<file path="src/rtl/descrambler_ctrl.sv">
// descrambler_ctrl: RX frame sequencer between the Viterbi bit stream and the MAC byte port;
// recovers the descrambler seed, checks SERVICE, packs PSDU bytes LSB-first and drops tail/pad.
module descrambler_ctrl #(
  parameter int LEN_W    = 12,
  parameter int SVC_BITS = 16
) (
  input  logic             iClk,
  input  logic             iRst,
  input  logic             iStart,
  input  logic [LEN_W-1:0] iLength,
  input  logic             iValid,
  input  logic             iData,
  output logic             oDsSEN,
  output logic             oDsData,
  input  logic             iDsData,
  output logic [6:0]       oSeed,
  output logic [7:0]       oByte,
  output logic             oByteValid,
  output logic             oBusy,
  output logic             oDone,
  output logic             oSvcErr,
  output logic             oUnderrun
);
  typedef enum logic [2:0] {IDLE, SEED, SVC, DATA, DRAIN} state_t;
  localparam logic [LEN_W+2:0] SEED_LAST = (LEN_W+3)'(6);
  localparam logic [LEN_W+2:0] SVC_LAST  = (LEN_W+3)'(SVC_BITS - 8);
  state_t           state_q, state_d;
  logic [LEN_W+2:0] cnt_q, cnt_d;
  logic [LEN_W-1:0] len_q;
  logic [6:0]       seed_q, sh_q;
  logic [7:0]       byte_q;
  logic             bv_q, done_q, svc_q, und_q, und_d, last_bit;
  assign oDsData    = iData;
  assign oDsSEN     = (state_q == SEED) & iValid;
  assign oBusy      = state_q != IDLE;
  assign oSeed      = seed_q;
  assign oByte      = byte_q;
  assign oByteValid = bv_q;
  assign oDone      = done_q;
  assign oSvcErr    = svc_q;
  assign oUnderrun  = und_q;
  assign last_bit   = cnt_q == {len_q, 3'b000} - 1'b1;
  always_comb begin
    state_d = state_q;
    cnt_d   = cnt_q;
    und_d   = 1'b0;
    case (state_q)
      IDLE: begin
        cnt_d = '0;
        if (iStart) state_d = SEED;
      end
      SEED:
        if (iValid) begin
          cnt_d   = cnt_q == SEED_LAST ? '0 : cnt_q + 1'b1;
          state_d = cnt_q == SEED_LAST ? SVC : SEED;
        end else if (cnt_q != '0) und_d = 1'b1;
      SVC:
        if (iValid) begin
          cnt_d   = cnt_q == SVC_LAST ? '0 : cnt_q + 1'b1;
          state_d = cnt_q == SVC_LAST ? (len_q == '0 ? DRAIN : DATA) : SVC;
        end else und_d = 1'b1;
      DATA:
        if (iValid) begin
          cnt_d   = cnt_q + 1'b1;
          state_d = last_bit ? DRAIN : DATA;
        end else und_d = 1'b1;
      DRAIN: if (!iValid) state_d = IDLE;
      default: state_d = IDLE;
    endcase
    if (und_d) state_d = IDLE;
  end
  always_ff @(posedge iClk or posedge iRst)
    if (iRst) begin
      state_q <= IDLE;
      cnt_q   <= '0;
    end else begin
      state_q <= state_d;
      cnt_q   <= cnt_d;
    end
  always_ff @(posedge iClk or posedge iRst)
    if (iRst) begin
      len_q  <= '0;
      seed_q <= '0;
      sh_q   <= '0;
      byte_q <= '0;
      bv_q   <= 1'b0;
      done_q <= 1'b0;
      svc_q  <= 1'b0;
      und_q  <= 1'b0;
    end else begin
      bv_q   <= 1'b0;
      done_q <= (state_q == DRAIN) & ~iValid;
      if (state_q == IDLE && iStart) begin
        len_q <= iLength;
        svc_q <= 1'b0;
        und_q <= 1'b0;
      end
      if (oDsSEN) seed_q <= {seed_q[5:0], iData};
      if (state_q == SVC && iValid && iDsData) svc_q <= 1'b1;
      if (und_d) und_q <= 1'b1;
      if (state_q == DATA && iValid) begin
        sh_q <= {iDsData, sh_q[6:1]};
        if (cnt_q[2:0] == 3'd7) begin
          byte_q <= {iDsData, sh_q};
          bv_q   <= 1'b1;
        end
      end
    end
endmodule
</file>
<file path="config.mk">
export PLATFORM = asap7
export DESIGN_NAME = descrambler_ctrl
export DESIGN_NICKNAME = d
export VERILOG_FILES = /design/src/rtl/descrambler_ctrl.sv
export SDC_FILE = /design/constraint.sdc
export NUM_CORES = 1
export LEC_CHECK = 0
export BUFFER_PORTS_ARGS = -buffer_cell BUFx2_ASAP7_75t_R
export CORE_MARGIN = 1.2
export CORE_UTILIZATION = 40
export CORNER = BC
export CTS_BUF_LIST = BUFx8_ASAP7_75t_R BUFx16f_ASAP7_75t_R
export CTS_CLUSTER_SIZE = 14
export DETAILED_ROUTE_END_ITERATION = 8
export GPL_ROUTABILITY_DRIVEN = 0
export PLACE_DENSITY = 0.6
export SYNTH_ARGS = -nofsm -noshare
export SYNTH_HDL_FRONTEND = slang
export SYNTH_SLANG_ARGS = --single-unit
</file>
<file path="constraint.sdc">
# times in ps, capacitances in fF
create_clock -name iClk -period 530 [get_ports iClk]
set_input_delay 106 -clock iClk [delete_from_list [all_inputs] [get_ports iClk]]
set_output_delay 106 -clock iClk [all_outputs]
set_load 3 [all_outputs]
</file>
==> results.md, run 1 <==
* XOR/XNOR Fraction of Synth Area at 8.64%
* M3 WL at 391 um
* Adder-cell share of the synthesized area at 0%
* Share of synthesized registers carrying an async set or reset at 100%
* Die width at 13.0 um
* Pwr dens at 10600 nW/um^2
* Fin cells at 467
* MaxCap Viol Count at 0
* CTS tree: done
* Critical path fanouts, max at 11
* Share of layout cells above drive strength 1 at 31.2%
* Run status: complete, no violations
* Startpoint types: register
* Root Driver: BUFx8
* H-tree depth at 2
* Simple-gate area share of the yosys netlist at 22.6%
* Area contributors post-synth: DFFASRHQNx1 (48%), OA21x2 (7.6%), NAND2x1 (6.1%)
* Clock sinks at 56
* Final Cell Area at 52.3 um^2
* First-pass GRT wire length at 1270 um
* Slew of the pin with the lowest slew margin at 210 ps
* DR WL M4 at 56 um
* Most frequent cells in the layout: DFFASRHQNx1 (56), TIEHIx1 (56), BUFx2 (39), OA21x2 (33), INVx1 (33)
* Max VDD drop at 3.82 mV
* M2 WL at 304 um
* Unrepaired setup endpoints after global routing: no
* CP required at 424 ps
* Via count at 2923
* # rows at 38
* Detailed Route WL at 774 um
* Combinational family with the most area after synthesis: simple AND/OR/NAND/NOR gates
* Clk Latency, worst-skew pair at 39 ps
* Core Footprint at 107 um^2
* Routed len/inst at 1.66 um
* Library cells used by synthesis at 30
* TritonCTS Buffers at 5
* Final-report setup violation count at 0
* Top-area cell type share of the netlist area at 47.7%
* I/O Buffers at 39
* Final antenna diode count at 0
* Min-delay worst type: reg -> reg
* # resized after CTS at 0
* Compound-Gate Fraction of Synth Area at 15.8%
* Synth warnings at 1
* Top Ports at 40
* Syn Std Cell Area at 44.5 um^2
* Clk slew on worst S/H paths at 16 ps
* Synth Instances at 300
* Mean Syn Cell Area at 0.148 um^2
* FMAX at 3.02 GHz
* Post-DP Area at 51.2 um^2
* Die height at 13.0 um
* Antenna viol nets, final at 0
* Grt total ovfl at 0
* Detailed Route Iter0 Violations at 79
* Seq/Total Area, Yosys at 47.7%
* DRC Markers at 0
* Post-CTS setup buffers at 0
* Setup_tns at 0 ps
* Cell taking the most area after synthesis: DFFASRHQNx1
* Top FF cell, synth: DFFASRHQNx1
* Layout net count at 408
* Final Hold Vio Count at 0
* Overall track demand over capacity in global routing at 5.76%
* Die area at 168 um^2
* Final Slew Violations at 0
* Area delta synth->final at 17.4%
* Highest metal layer with signal wires: M5
* Worst setup EP type: output port
* Max_slew headroom at 34.3%
* Placed cell count at 459
* Vias in the first global route at 2819
* Leakage at 0.0268 uW
* 1st-pass router iterations at 2
* Minimum clock period at 332 ps
* Final period utilization at 62.6%
* Initial Util at 41.4%
* Setup CP Type: reg -> out
* HPWL Detailed at 593 um
* FF+latch count, synth at 56
* CP arrival at 226 ps
* Hold-fix buffers, CTS at 0
* Maximum clock path buffer count at 2
* Vias/cell at 6.26
* Largest net degree at the start of global routing at 35
* Fin Clk Skew at 2.88 ps
[sequential cells by signal, summed over array words and instances, names as in the netlist]
name,count
oDone,1
oSeed,7
sh_q,7
oByte,8
oUnderrun,1
oByteValid,1
len_q,12
oSvcErr,1
cnt_q,15
state_q,3
[synthesized netlist by cell type (6+ instances only)]
master,n
DFFASRHQNx1,56
AO21x1,9
XNOR2x2,16
BUFx2,12
AND4x1,7
INVx1,32
NAND2x1,31
AND3x1,29
XOR2x2,8
OAI21x1,6
OA21x2,33
AOI21x1,7
OR3x1,17
AND2x2,7
[critical path, cell delays in order, from the launching register on]
cell	delay (ps)
DFFASRHQNx1	63
INVx1	20
AND3x1	44
NAND2x1	30
INVx1	11
BUFx2	18
[metal layers]
metal  global-route usage [%]  vias up
M1                          -     1141
M2                       12.6     1643
M3                       11.9      116
M4                       1.88       23
M5                       1.69        0
M6                          0        0
M7                          0        -
[stage by stage]
stage | power [uW] | hold WS (ps) | util (%) | setup WS, ps
final | 553 | 40.1 | 48.6 | 198
after global routing | 573 | 42.2 | 48.6 | 190
after CTS | 557 | 40.4 | 48.6 | 198
after detailed placement | 461 | 40.1 | 47.6 | 196
after global placement | 459 | 39.3 | 47.6 | 199
after floorplan | 429 | 38.1 | - | 249
[where the power goes]
group / internal, uW / switching [uW] / leakage [uW] / total [uW]
clock: 45.0 / 50.8 / 0.000859 / 95.9
sequential: 173 / 39.6 / 0.00631 / 212
combinational: 134 / 110 / 0.0196 / 244
total: 352 / 201 / 0.0268 / 553
[kinds of logic after synthesis]
logic type / after synthesis
buffers and inverters: 44
and+or+nand+nor: 110
AOI/OAI and AO/OA: 65
other: 1
xor gates and xnor gates: 24
DFF: 56
[cell type report]
type | count | area (um^2)
clock buffers | 5 | 0.875
clock inverters | 3 | 0.175
fillers | 570 | 55.2
inverters | 32 | 1.40
multi-input cells | 199 | 21.0
flip-flops and latches | 56 | 21.2
well taps | 76 | 2.22
tie cells | 56 | 2.45
repair buffers | 40 | 2.93
[path summary, 6_finish.rpt]
path                       cells after the start        from        to  slack [ps]
max                                            5  state_q[0]    oDsSEN         198
min                                            1     sh_q[1]   sh_q[1]          40
max reg2reg                                    6  state_q[1]  oByte[4]         246
min reg2reg                                    1     sh_q[1]   sh_q[1]          40
max in group asynchronous                      3        iRst  oSeed[4]         323
min in group asynchronous                      2        iRst   sh_q[0]         119
No activity file was read; power rests on OpenSTA's default activity.
==> run 2: changes to the inputs <==
--- a/config.mk
+++ b/config.mk
@@ -13,7 +13,7 @@
 export CTS_CLUSTER_SIZE = 14
 export DETAILED_ROUTE_END_ITERATION = 8
 export GPL_ROUTABILITY_DRIVEN = 0
-export PLACE_DENSITY = 0.6
+export PLACE_DENSITY = 0.62
 export SYNTH_ARGS = -nofsm -noshare
 export SYNTH_HDL_FRONTEND = slang
 export SYNTH_SLANG_ARGS = --single-unit
==> constraint.sdc (replaced) <==
# times in ps, capacitances in fF
create_clock -name iClk -period 272 [get_ports iClk]
set_input_delay 54.4 -clock iClk [delete_from_list [all_inputs] [get_ports iClk]]
set_output_delay 54.4 -clock iClk [all_outputs]
set_load 3 [all_outputs]
==> run 2 against run 1 <==
Final cell count up 2.8%. Non-clock buffer count up 13. Clock power up 97%. Sequential share of layout area down 0.87 points. Cell area up 2.2%. Setup slack worse by 180 ps. Clock skew down 0.26 ps. Combinational power up 110%. Register-to-register slack worse by 220 ps. Power up 100%. Sequential power up 91%. Critical endpoint is now cnt_q[14]. Largest cell class unchanged. Largest power group unchanged. Highest routed layer unchanged.
==> results.md, run 2 (synthesis gave the netlist of run 1 again) <==
* Critical path fanouts, max at 6 (was 11)
* Worst setup EP type: register (was output port)
* Startpoint types: register (unchanged)
* Worst-case reg-to-reg path depth at 6 (unchanged)
* Post-CTS setup buffers at 0 (unchanged)
* MaxCap Viol Count at 0 (unchanged)
* Detailed Route Iter0 Violations at 59 (was 79)
* Die height at 13.0 um (unchanged)
* Clk Latency, worst-skew pair at 38 ps (was 39 ps)
* Final antenna diode count at 0 (unchanged)
* Layout net count at 421 (was 408)
* Max VDD drop at 7.39 mV (was 3.82 mV)
* Hold-fix buffers, CTS at 0 (unchanged)
* CTS tree: done (unchanged)
* Final period utilization at 91.5%
* Setup CP Type: reg -> reg (was reg -> out)
* Placed cell count at 472 (was 459)
* Vias/cell at 6.28 (was 6.26)
* Vias in the first global route at 2805 (was 2819)
* Minimum clock period at 249 ps
* CP arrival at 276 ps (was 226 ps)
* Final Slew Violations at 0 (unchanged)
* Fin Clk Skew at 2.62 ps (was 2.88 ps)
* # rows at 38 (unchanged)
* Core Footprint at 107 um^2 (unchanged)
* Die area at 168 um^2 (unchanged)
* TritonCTS Buffers at 5 (unchanged)
* Most frequent cells in the layout: DFFASRHQNx1 (56), TIEHIx1 (56), BUFx2 (39), OA21x2 (33), INVx1 (33) (unchanged)
* Final Hold Vio Count at 0 (unchanged)
* Via count at 3016 (was 2923)
* Grt total ovfl at 0 (unchanged)
* Root Driver: BUFx8 (unchanged)
* Overall track demand over capacity in global routing at 5.97% (was 5.76%)
* M3 Use GR at 12.3% (was 11.9%)
* M2 WL at 307 um (was 304 um)
* Min-delay worst type: in -> reg (was reg -> reg)
* Antenna viol nets, final at 0 (unchanged)
* DRC Markers at 0 (unchanged)
* Largest register FFs at 15 (unchanged)
* Routed len/inst at 1.66 um (about the same)
* Area delta synth->final at 19.9% (was 17.4%)
* Unrepaired setup endpoints after global routing: no (unchanged)
* Pwr dens at 20700 nW/um^2 (was 10600 nW/um^2)
* Final-report setup violation count at 0 (unchanged)
* M4 Usage GRT at 1.81% (was 1.88%)
* Maximum clock path buffer count at 2 (unchanged)
* DR WL M4 at 62 um (was 56 um)
* FMAX at 4.02 GHz
* Clk slew on worst S/H paths at 15 ps (was 16 ps)
* Die width at 13.0 um (unchanged)
* # resized after CTS at 0 (unchanged)
* Clock sinks at 56 (unchanged)
* GRT Max-Usage Layer: M2 (unchanged)
* CP required at 299 ps (was 424 ps)
* First-pass GRT wire length at 1310 um (was 1270 um)
* H-tree depth at 2 (unchanged)
* I/O Buffers at 39 (unchanged)
* M3 WL at 400 um (was 391 um)
* Setup_tns at 0 ps (unchanged)
* Global Route M2 Usage at 13.3% (was 12.6%)
* Largest net degree at the start of global routing at 57 (was 35)
* 1st-pass router iterations at 4 (was 2)
* Fin cells at 480 (was 467)
* Slew of the pin with the lowest slew margin at 176 ps (was 210 ps)
* Leakage at 0.0282 uW (was 0.0268 uW)
* HPWL Detailed at 598 um (was 593 um)
* Initial Util at 41.4% (unchanged)
* Share of layout cells above drive strength 1 at 33.4% (was 31.2%)
* Detailed Route WL at 795 um (was 774 um)
* Largest reg by FF count: cnt_q (unchanged)
* Top Ports at 40 (unchanged)
* Run status: complete, no violations (unchanged)
* Max_slew headroom at 45.1% (was 34.3%)
* Hold path cells at 2 (was 1)
run 2: worst paths after layout:
check | start | endpoint | slack, ps
max in group asynchronous | iRst | oByte[5] | 181
worst min register to register | sh_q[1] | sh_q[1] | 40
worst max register to register | cnt_q[0] | cnt_q[14] | 23
worst max-delay path | cnt_q[0] | cnt_q[14] | 23
min in group asynchronous | iRst | cnt_q[13] | 39
worst min-delay path | iLength[10] | len_q[10] | 29
run 2: power by group:
group	switching, uW	leakage [uW]	internal (uW)
Clock	101	0.000859	87.8
Sequential	67.6	0.00631	337
Combinational	231	0.0210	280
run 2: cell type report:
| class | count | area (um^2) |
|---|---|---|
| fillers | 574 | 54.1 |
| flip-flops and latches | 56 | 21.2 |
| multi-input cells | 199 | 21.0 |
| repair buffers | 53 | 4.07 |
| tie cells | 56 | 2.45 |
| well taps | 76 | 2.22 |
| inverters | 32 | 1.40 |
| clock buffers | 5 | 0.875 |
| clock inverters | 3 | 0.175 |
run 2: metrics by stage:
step	power, uW	worst slack, ps	utilization (%)	hold WS, ps	instance area (um^2)
floorplan	836	16.8	-	38.1	46.9
global placement	919	26.5	48.7	39.1	52.3
detailed placement	922	25.3	48.7	39.6	52.3
CTS	1110	23.9	49.7	28.5	53.4
global route	1140	16.8	49.7	27.1	53.4
finish	1100	23.1	49.7	29.0	53.4
run 2: critical path, stage by stage, from the launching register on:
cell and delay, ps:
DFFASRHQNx1 52, OR3x2 36, OR5x1 38, OR5x1 43, OR3x1 27, XOR2x2 26
AND2x4 13
run 2: routing by layer:
layer	part of all wire, %	vias to the layer above
M1	-	1167
M2	39	1690
M3	50	133
M4	7.8	26
M5	3.0	0
M6	0	0
M7	0	-
==> run 3: changes to the inputs <==
--- a/config.mk
+++ b/config.mk
@@ -5,15 +5,16 @@
 export SDC_FILE = /design/constraint.sdc
 export NUM_CORES = 1
 export LEC_CHECK = 0
+export ABC_AREA = 1
 export BUFFER_PORTS_ARGS = -buffer_cell BUFx2_ASAP7_75t_R
 export CORE_MARGIN = 1.2
-export CORE_UTILIZATION = 40
+export CORE_UTILIZATION = 54
 export CORNER = BC
 export CTS_BUF_LIST = BUFx8_ASAP7_75t_R BUFx16f_ASAP7_75t_R
 export CTS_CLUSTER_SIZE = 14
 export DETAILED_ROUTE_END_ITERATION = 8
 export GPL_ROUTABILITY_DRIVEN = 0
-export PLACE_DENSITY = 0.62
+export PLACE_DENSITY = 0.78
 export SYNTH_ARGS = -nofsm -noshare
 export SYNTH_HDL_FRONTEND = slang
 export SYNTH_SLANG_ARGS = --single-unit
==> run 3 against run 2 <==
Power is 29% higher. Sequential share of layout area is 4.6 points lower. Maximum frequency is 0.67% lower. Largest cell class is now multi-input combinational cells. Highest routed layer unchanged.
==> results.md, run 3 <==
* Run status: complete, no violations (unchanged)
* CP required at 218 ps (was 299 ps)
* Max_slew headroom at 58.1% (was 45.1%)
* Synth top cells by count: INVx1 (64), DFFASRHQNx1 (56), NAND2x1 (48), AO21x1 (36), NOR2x1 (32) (was DFFASRHQNx1 (56), OA21x2 (33), INVx1 (32), NAND2x1 (31), AND3x1 (29))
* Maximum clock path buffer count at 2 (unchanged)
* Largest stage delay on the critical path at 54 ps (was 52 ps)
* Crit path cell chain: INVx1 -> AND3x1 -> AND2x2 -> BUFx2 (was OR3x2 -> OR5x1 -> OR5x1 -> OR3x1 -> XOR2x2 -> AND2x4)
* Total power at 1430 uW (was 1100 uW)
* I/O Buffers at 39 (unchanged)
* Vias/cell at 6.27 (was 6.28)
* Simple-gate area share of the yosys netlist at 30.8% (was 22.6%)
* Most common cell in the netlist: INVx1 (was DFFASRHQNx1)
* Via count at 3480 (was 3016)
* Fin Clk Skew at 3.61 ps (was 2.62 ps)
* HPWL Detailed at 701 um (was 598 um)
* Routed len/inst at 1.62 um (was 1.66 um)
* Post-DP Area at 59.1 um^2 (was 52.3 um^2)
* XOR/XNOR Fraction of Synth Area at 6.46% (was 8.64%)
* Layout net count at 502 (was 421)
* Hold-fix buffers, CTS at 0 (unchanged)
* Setup CP Type: reg -> out (was reg -> reg)
* # rows at 35 (was 38)
* Die height at 12.2 um (was 13.0 um)
* Worst-case reg-to-reg path depth at 8 (was 6)
* Final-report setup violation count at 0 (unchanged)
* Area contributors post-synth: DFFASRHQNx1 (41%), NAND2x1 (8.0%), AO21x1 (6.0%) (was DFFASRHQNx1 (48%), OA21x2 (7.6%), NAND2x1 (6.1%))
* Die width at 12.2 um (was 13.0 um)
* Most frequent cells in the layout: INVx1 (64), DFFASRHQNx1 (56), TIEHIx1 (56), NAND2x1 (48), BUFx2 (39) (was DFFASRHQNx1 (56), TIEHIx1 (56), BUFx2 (39), OA21x2 (33), INVx1 (33))
* Worst path slowest cell: DFFASRHQNx1 (unchanged)
* Fin Hold WS at 28.0 ps (was 29.0 ps)
* Max VDD drop at 7.45 mV (was 7.39 mV)
* Post-CTS setup buffers at 0 (unchanged)
* Area delta synth->final at 15.2% (was 19.9%)
* CP arrival at 196 ps (was 276 ps)
* Final Slew Violations at 0 (unchanged)
* FMAX at 3.99 GHz (was 4.02 GHz)
* Largest net degree at the start of global routing at 57 (unchanged)
* Critical path fanouts, max at 10 (was 6)
* # resized after CTS at 0 (unchanged)
* Top FF cell, synth: DFFASRHQNx1 (unchanged)
* Startpoint types: register (unchanged)
* Final antenna diode count at 0 (unchanged)
* Worst setup EP type: output port (was register)
* Synth warnings at 1 (unchanged)
* Unrepaired setup endpoints after global routing: no (unchanged)
* Pwr dens at 23700 nW/um^2 (was 20700 nW/um^2)
* MaxCap Viol Count at 0 (unchanged)
* Fillcell total at 494 (was 574)
* Slew of the pin with the lowest slew margin at 134 ps (was 176 ps)
* Initial Util at 56.7% (was 41.4%)
* 1st-pass router iterations at 3 (was 4)
* Final period utilization at 92.1% (was 91.5%)
* Share of synthesized registers carrying an async set or reset at 100% (unchanged)
* Combinational family with the most area after synthesis: simple AND/OR/NAND/NOR gates (unchanged)
* Compound-Gate Fraction of Synth Area at 14.6% (was 15.8%)
* Largest register FFs at 15 (unchanged)
* Final Cell Area at 60.3 um^2 (was 53.4 um^2)
* Library cells used by synthesis at 32 (was 30)
* Adder-cell share of the synthesized area at 0% (unchanged)
* Final Hold Vio Count at 0 (unchanged)
* Minimum clock period at 251 ps (was 249 ps)
* Vias in the first global route at 3337 (was 2805)
* Clock sinks at 56 (unchanged)
* Root Driver: BUFx8 (unchanged)
* Core Footprint at 92.4 um^2 (was 107 um^2)
* Seq/Total Area, Yosys at 40.5% (was 47.7%)
* Detailed Route Iter0 Violations at 81 (was 59)
* Synth Instances at 390 (was 300)
* Share of layout cells above drive strength 1 at 23.1% (was 33.4%)
* Mean Syn Cell Area at 0.134 um^2 (was 0.148 um^2)
* Detailed Route WL at 901 um (was 795 um)
* Top Ports at 40 (unchanged)
* Commonest non-fill, non-tap cell in the layout: INVx1
* Top-area cell type share of the netlist area at 40.5% (was 47.7%)
* Antenna viol nets, final at 0 (unchanged)
* H-tree depth at 2 (unchanged)
* Syn Std Cell Area at 52.4 um^2 (was 44.5 um^2)
* Clk Latency, worst-skew pair at 39 ps (was 38 ps)
* First-pass GRT wire length at 1550 um (was 1310 um)
* Die area at 150 um^2 (was 168 um^2)
* Min-delay worst type: in -> reg (unchanged)
* DRC Markers at 0 (unchanged)
* Leakage at 0.0312 uW (was 0.0282 uW)
* TritonCTS Buffers at 5 (unchanged)
* Overall track demand over capacity in global routing at 7.70% (was 5.97%)
* Largest reg by FF count: cnt_q (unchanged)
* Grt total ovfl at 0 (unchanged)
* Clk slew on worst S/H paths at 19 ps (was 15 ps)
* Hold path cells at 2 (unchanged)
* FF+latch count, synth at 56 (unchanged)
* Cell taking the most area after synthesis: DFFASRHQNx1 (unchanged)
* Setup_tns at 0 ps (unchanged)
* CTS tree: done (unchanged)
run 3: layout make-up:
class                      count  area, um^2  share of cell area [%]
clock buffer                   6        1.05                    1.74
inverter                      65        2.86                    4.74
timing repair buffer          45        3.37                    5.58
multi-input combinational    255        27.2                    45.0
tie                           56        2.45                    4.06
sequential                    56        21.2                    35.2
tap                           70        2.04                    3.38
clock inverter                 2       0.175                   0.290
run 3: worst paths after layout:
kind / startpoint / end / slack, ps
max: state_q[0] / oDsSEN / 21
min: iDsData / oByte[7] / 28
max reg2reg: state_q[2] / cnt_q[8] / 34
min reg2reg: oSvcErr / oSvcErr / 46
max in group asynchronous: iRst / cnt_q[10] / 189
min in group asynchronous: iRst / len_q[6] / 47
run 3: routing by layer:
layer  routed length (um)  up-vias  global-route usage, %  share of wire, %
M7                      0        -                      0                 0
M1                      -     1375                      -                 -
M6                      0        0                      0                 0
M2                    348     1924                   17.8                39
M3                    453      161                   16.4                50
M4                     80       20                   1.73               8.9
M5                     19        0                   1.45               2.1
run 3: critical path: cells and delay by family, from the launching register on:
family        cells  cell delay, ps
buf+inv           2              40
flops             1              54
simple gates      2              64
run 3: power breakdown:
part	leakage (uW)	total [uW]	switching [uW]	internal [uW]
registers	0.00619	444	90.4	354
logic	0.0240	771	431	341
clock network	0.00104	211	106	105
total	0.0312	1430	627	800
run 3: logic make-up (layout without fill, tap and decap cells):
logic type | after synthesis | after routing
and+or+nand+nor | 158 | 158
other | 1 | 56
DFF | 56 | 56
xor gates and xnor gates | 21 | 21
AOI/OAI and AO/OA | 76 | 76
buffers and inverters | 78 | 118
run 3: through the flow:
stage          worst slack (ps)  instances  util, %
3_3_place_gp               39.6        547     64.0
5_1_grt                    12.2        555     65.3
6_report                   21.4        555     65.3
2_1_floorplan              54.5        445        -
4_1_cts                    19.5        555     65.3
3_5_place_dp               36.5        547     64.0
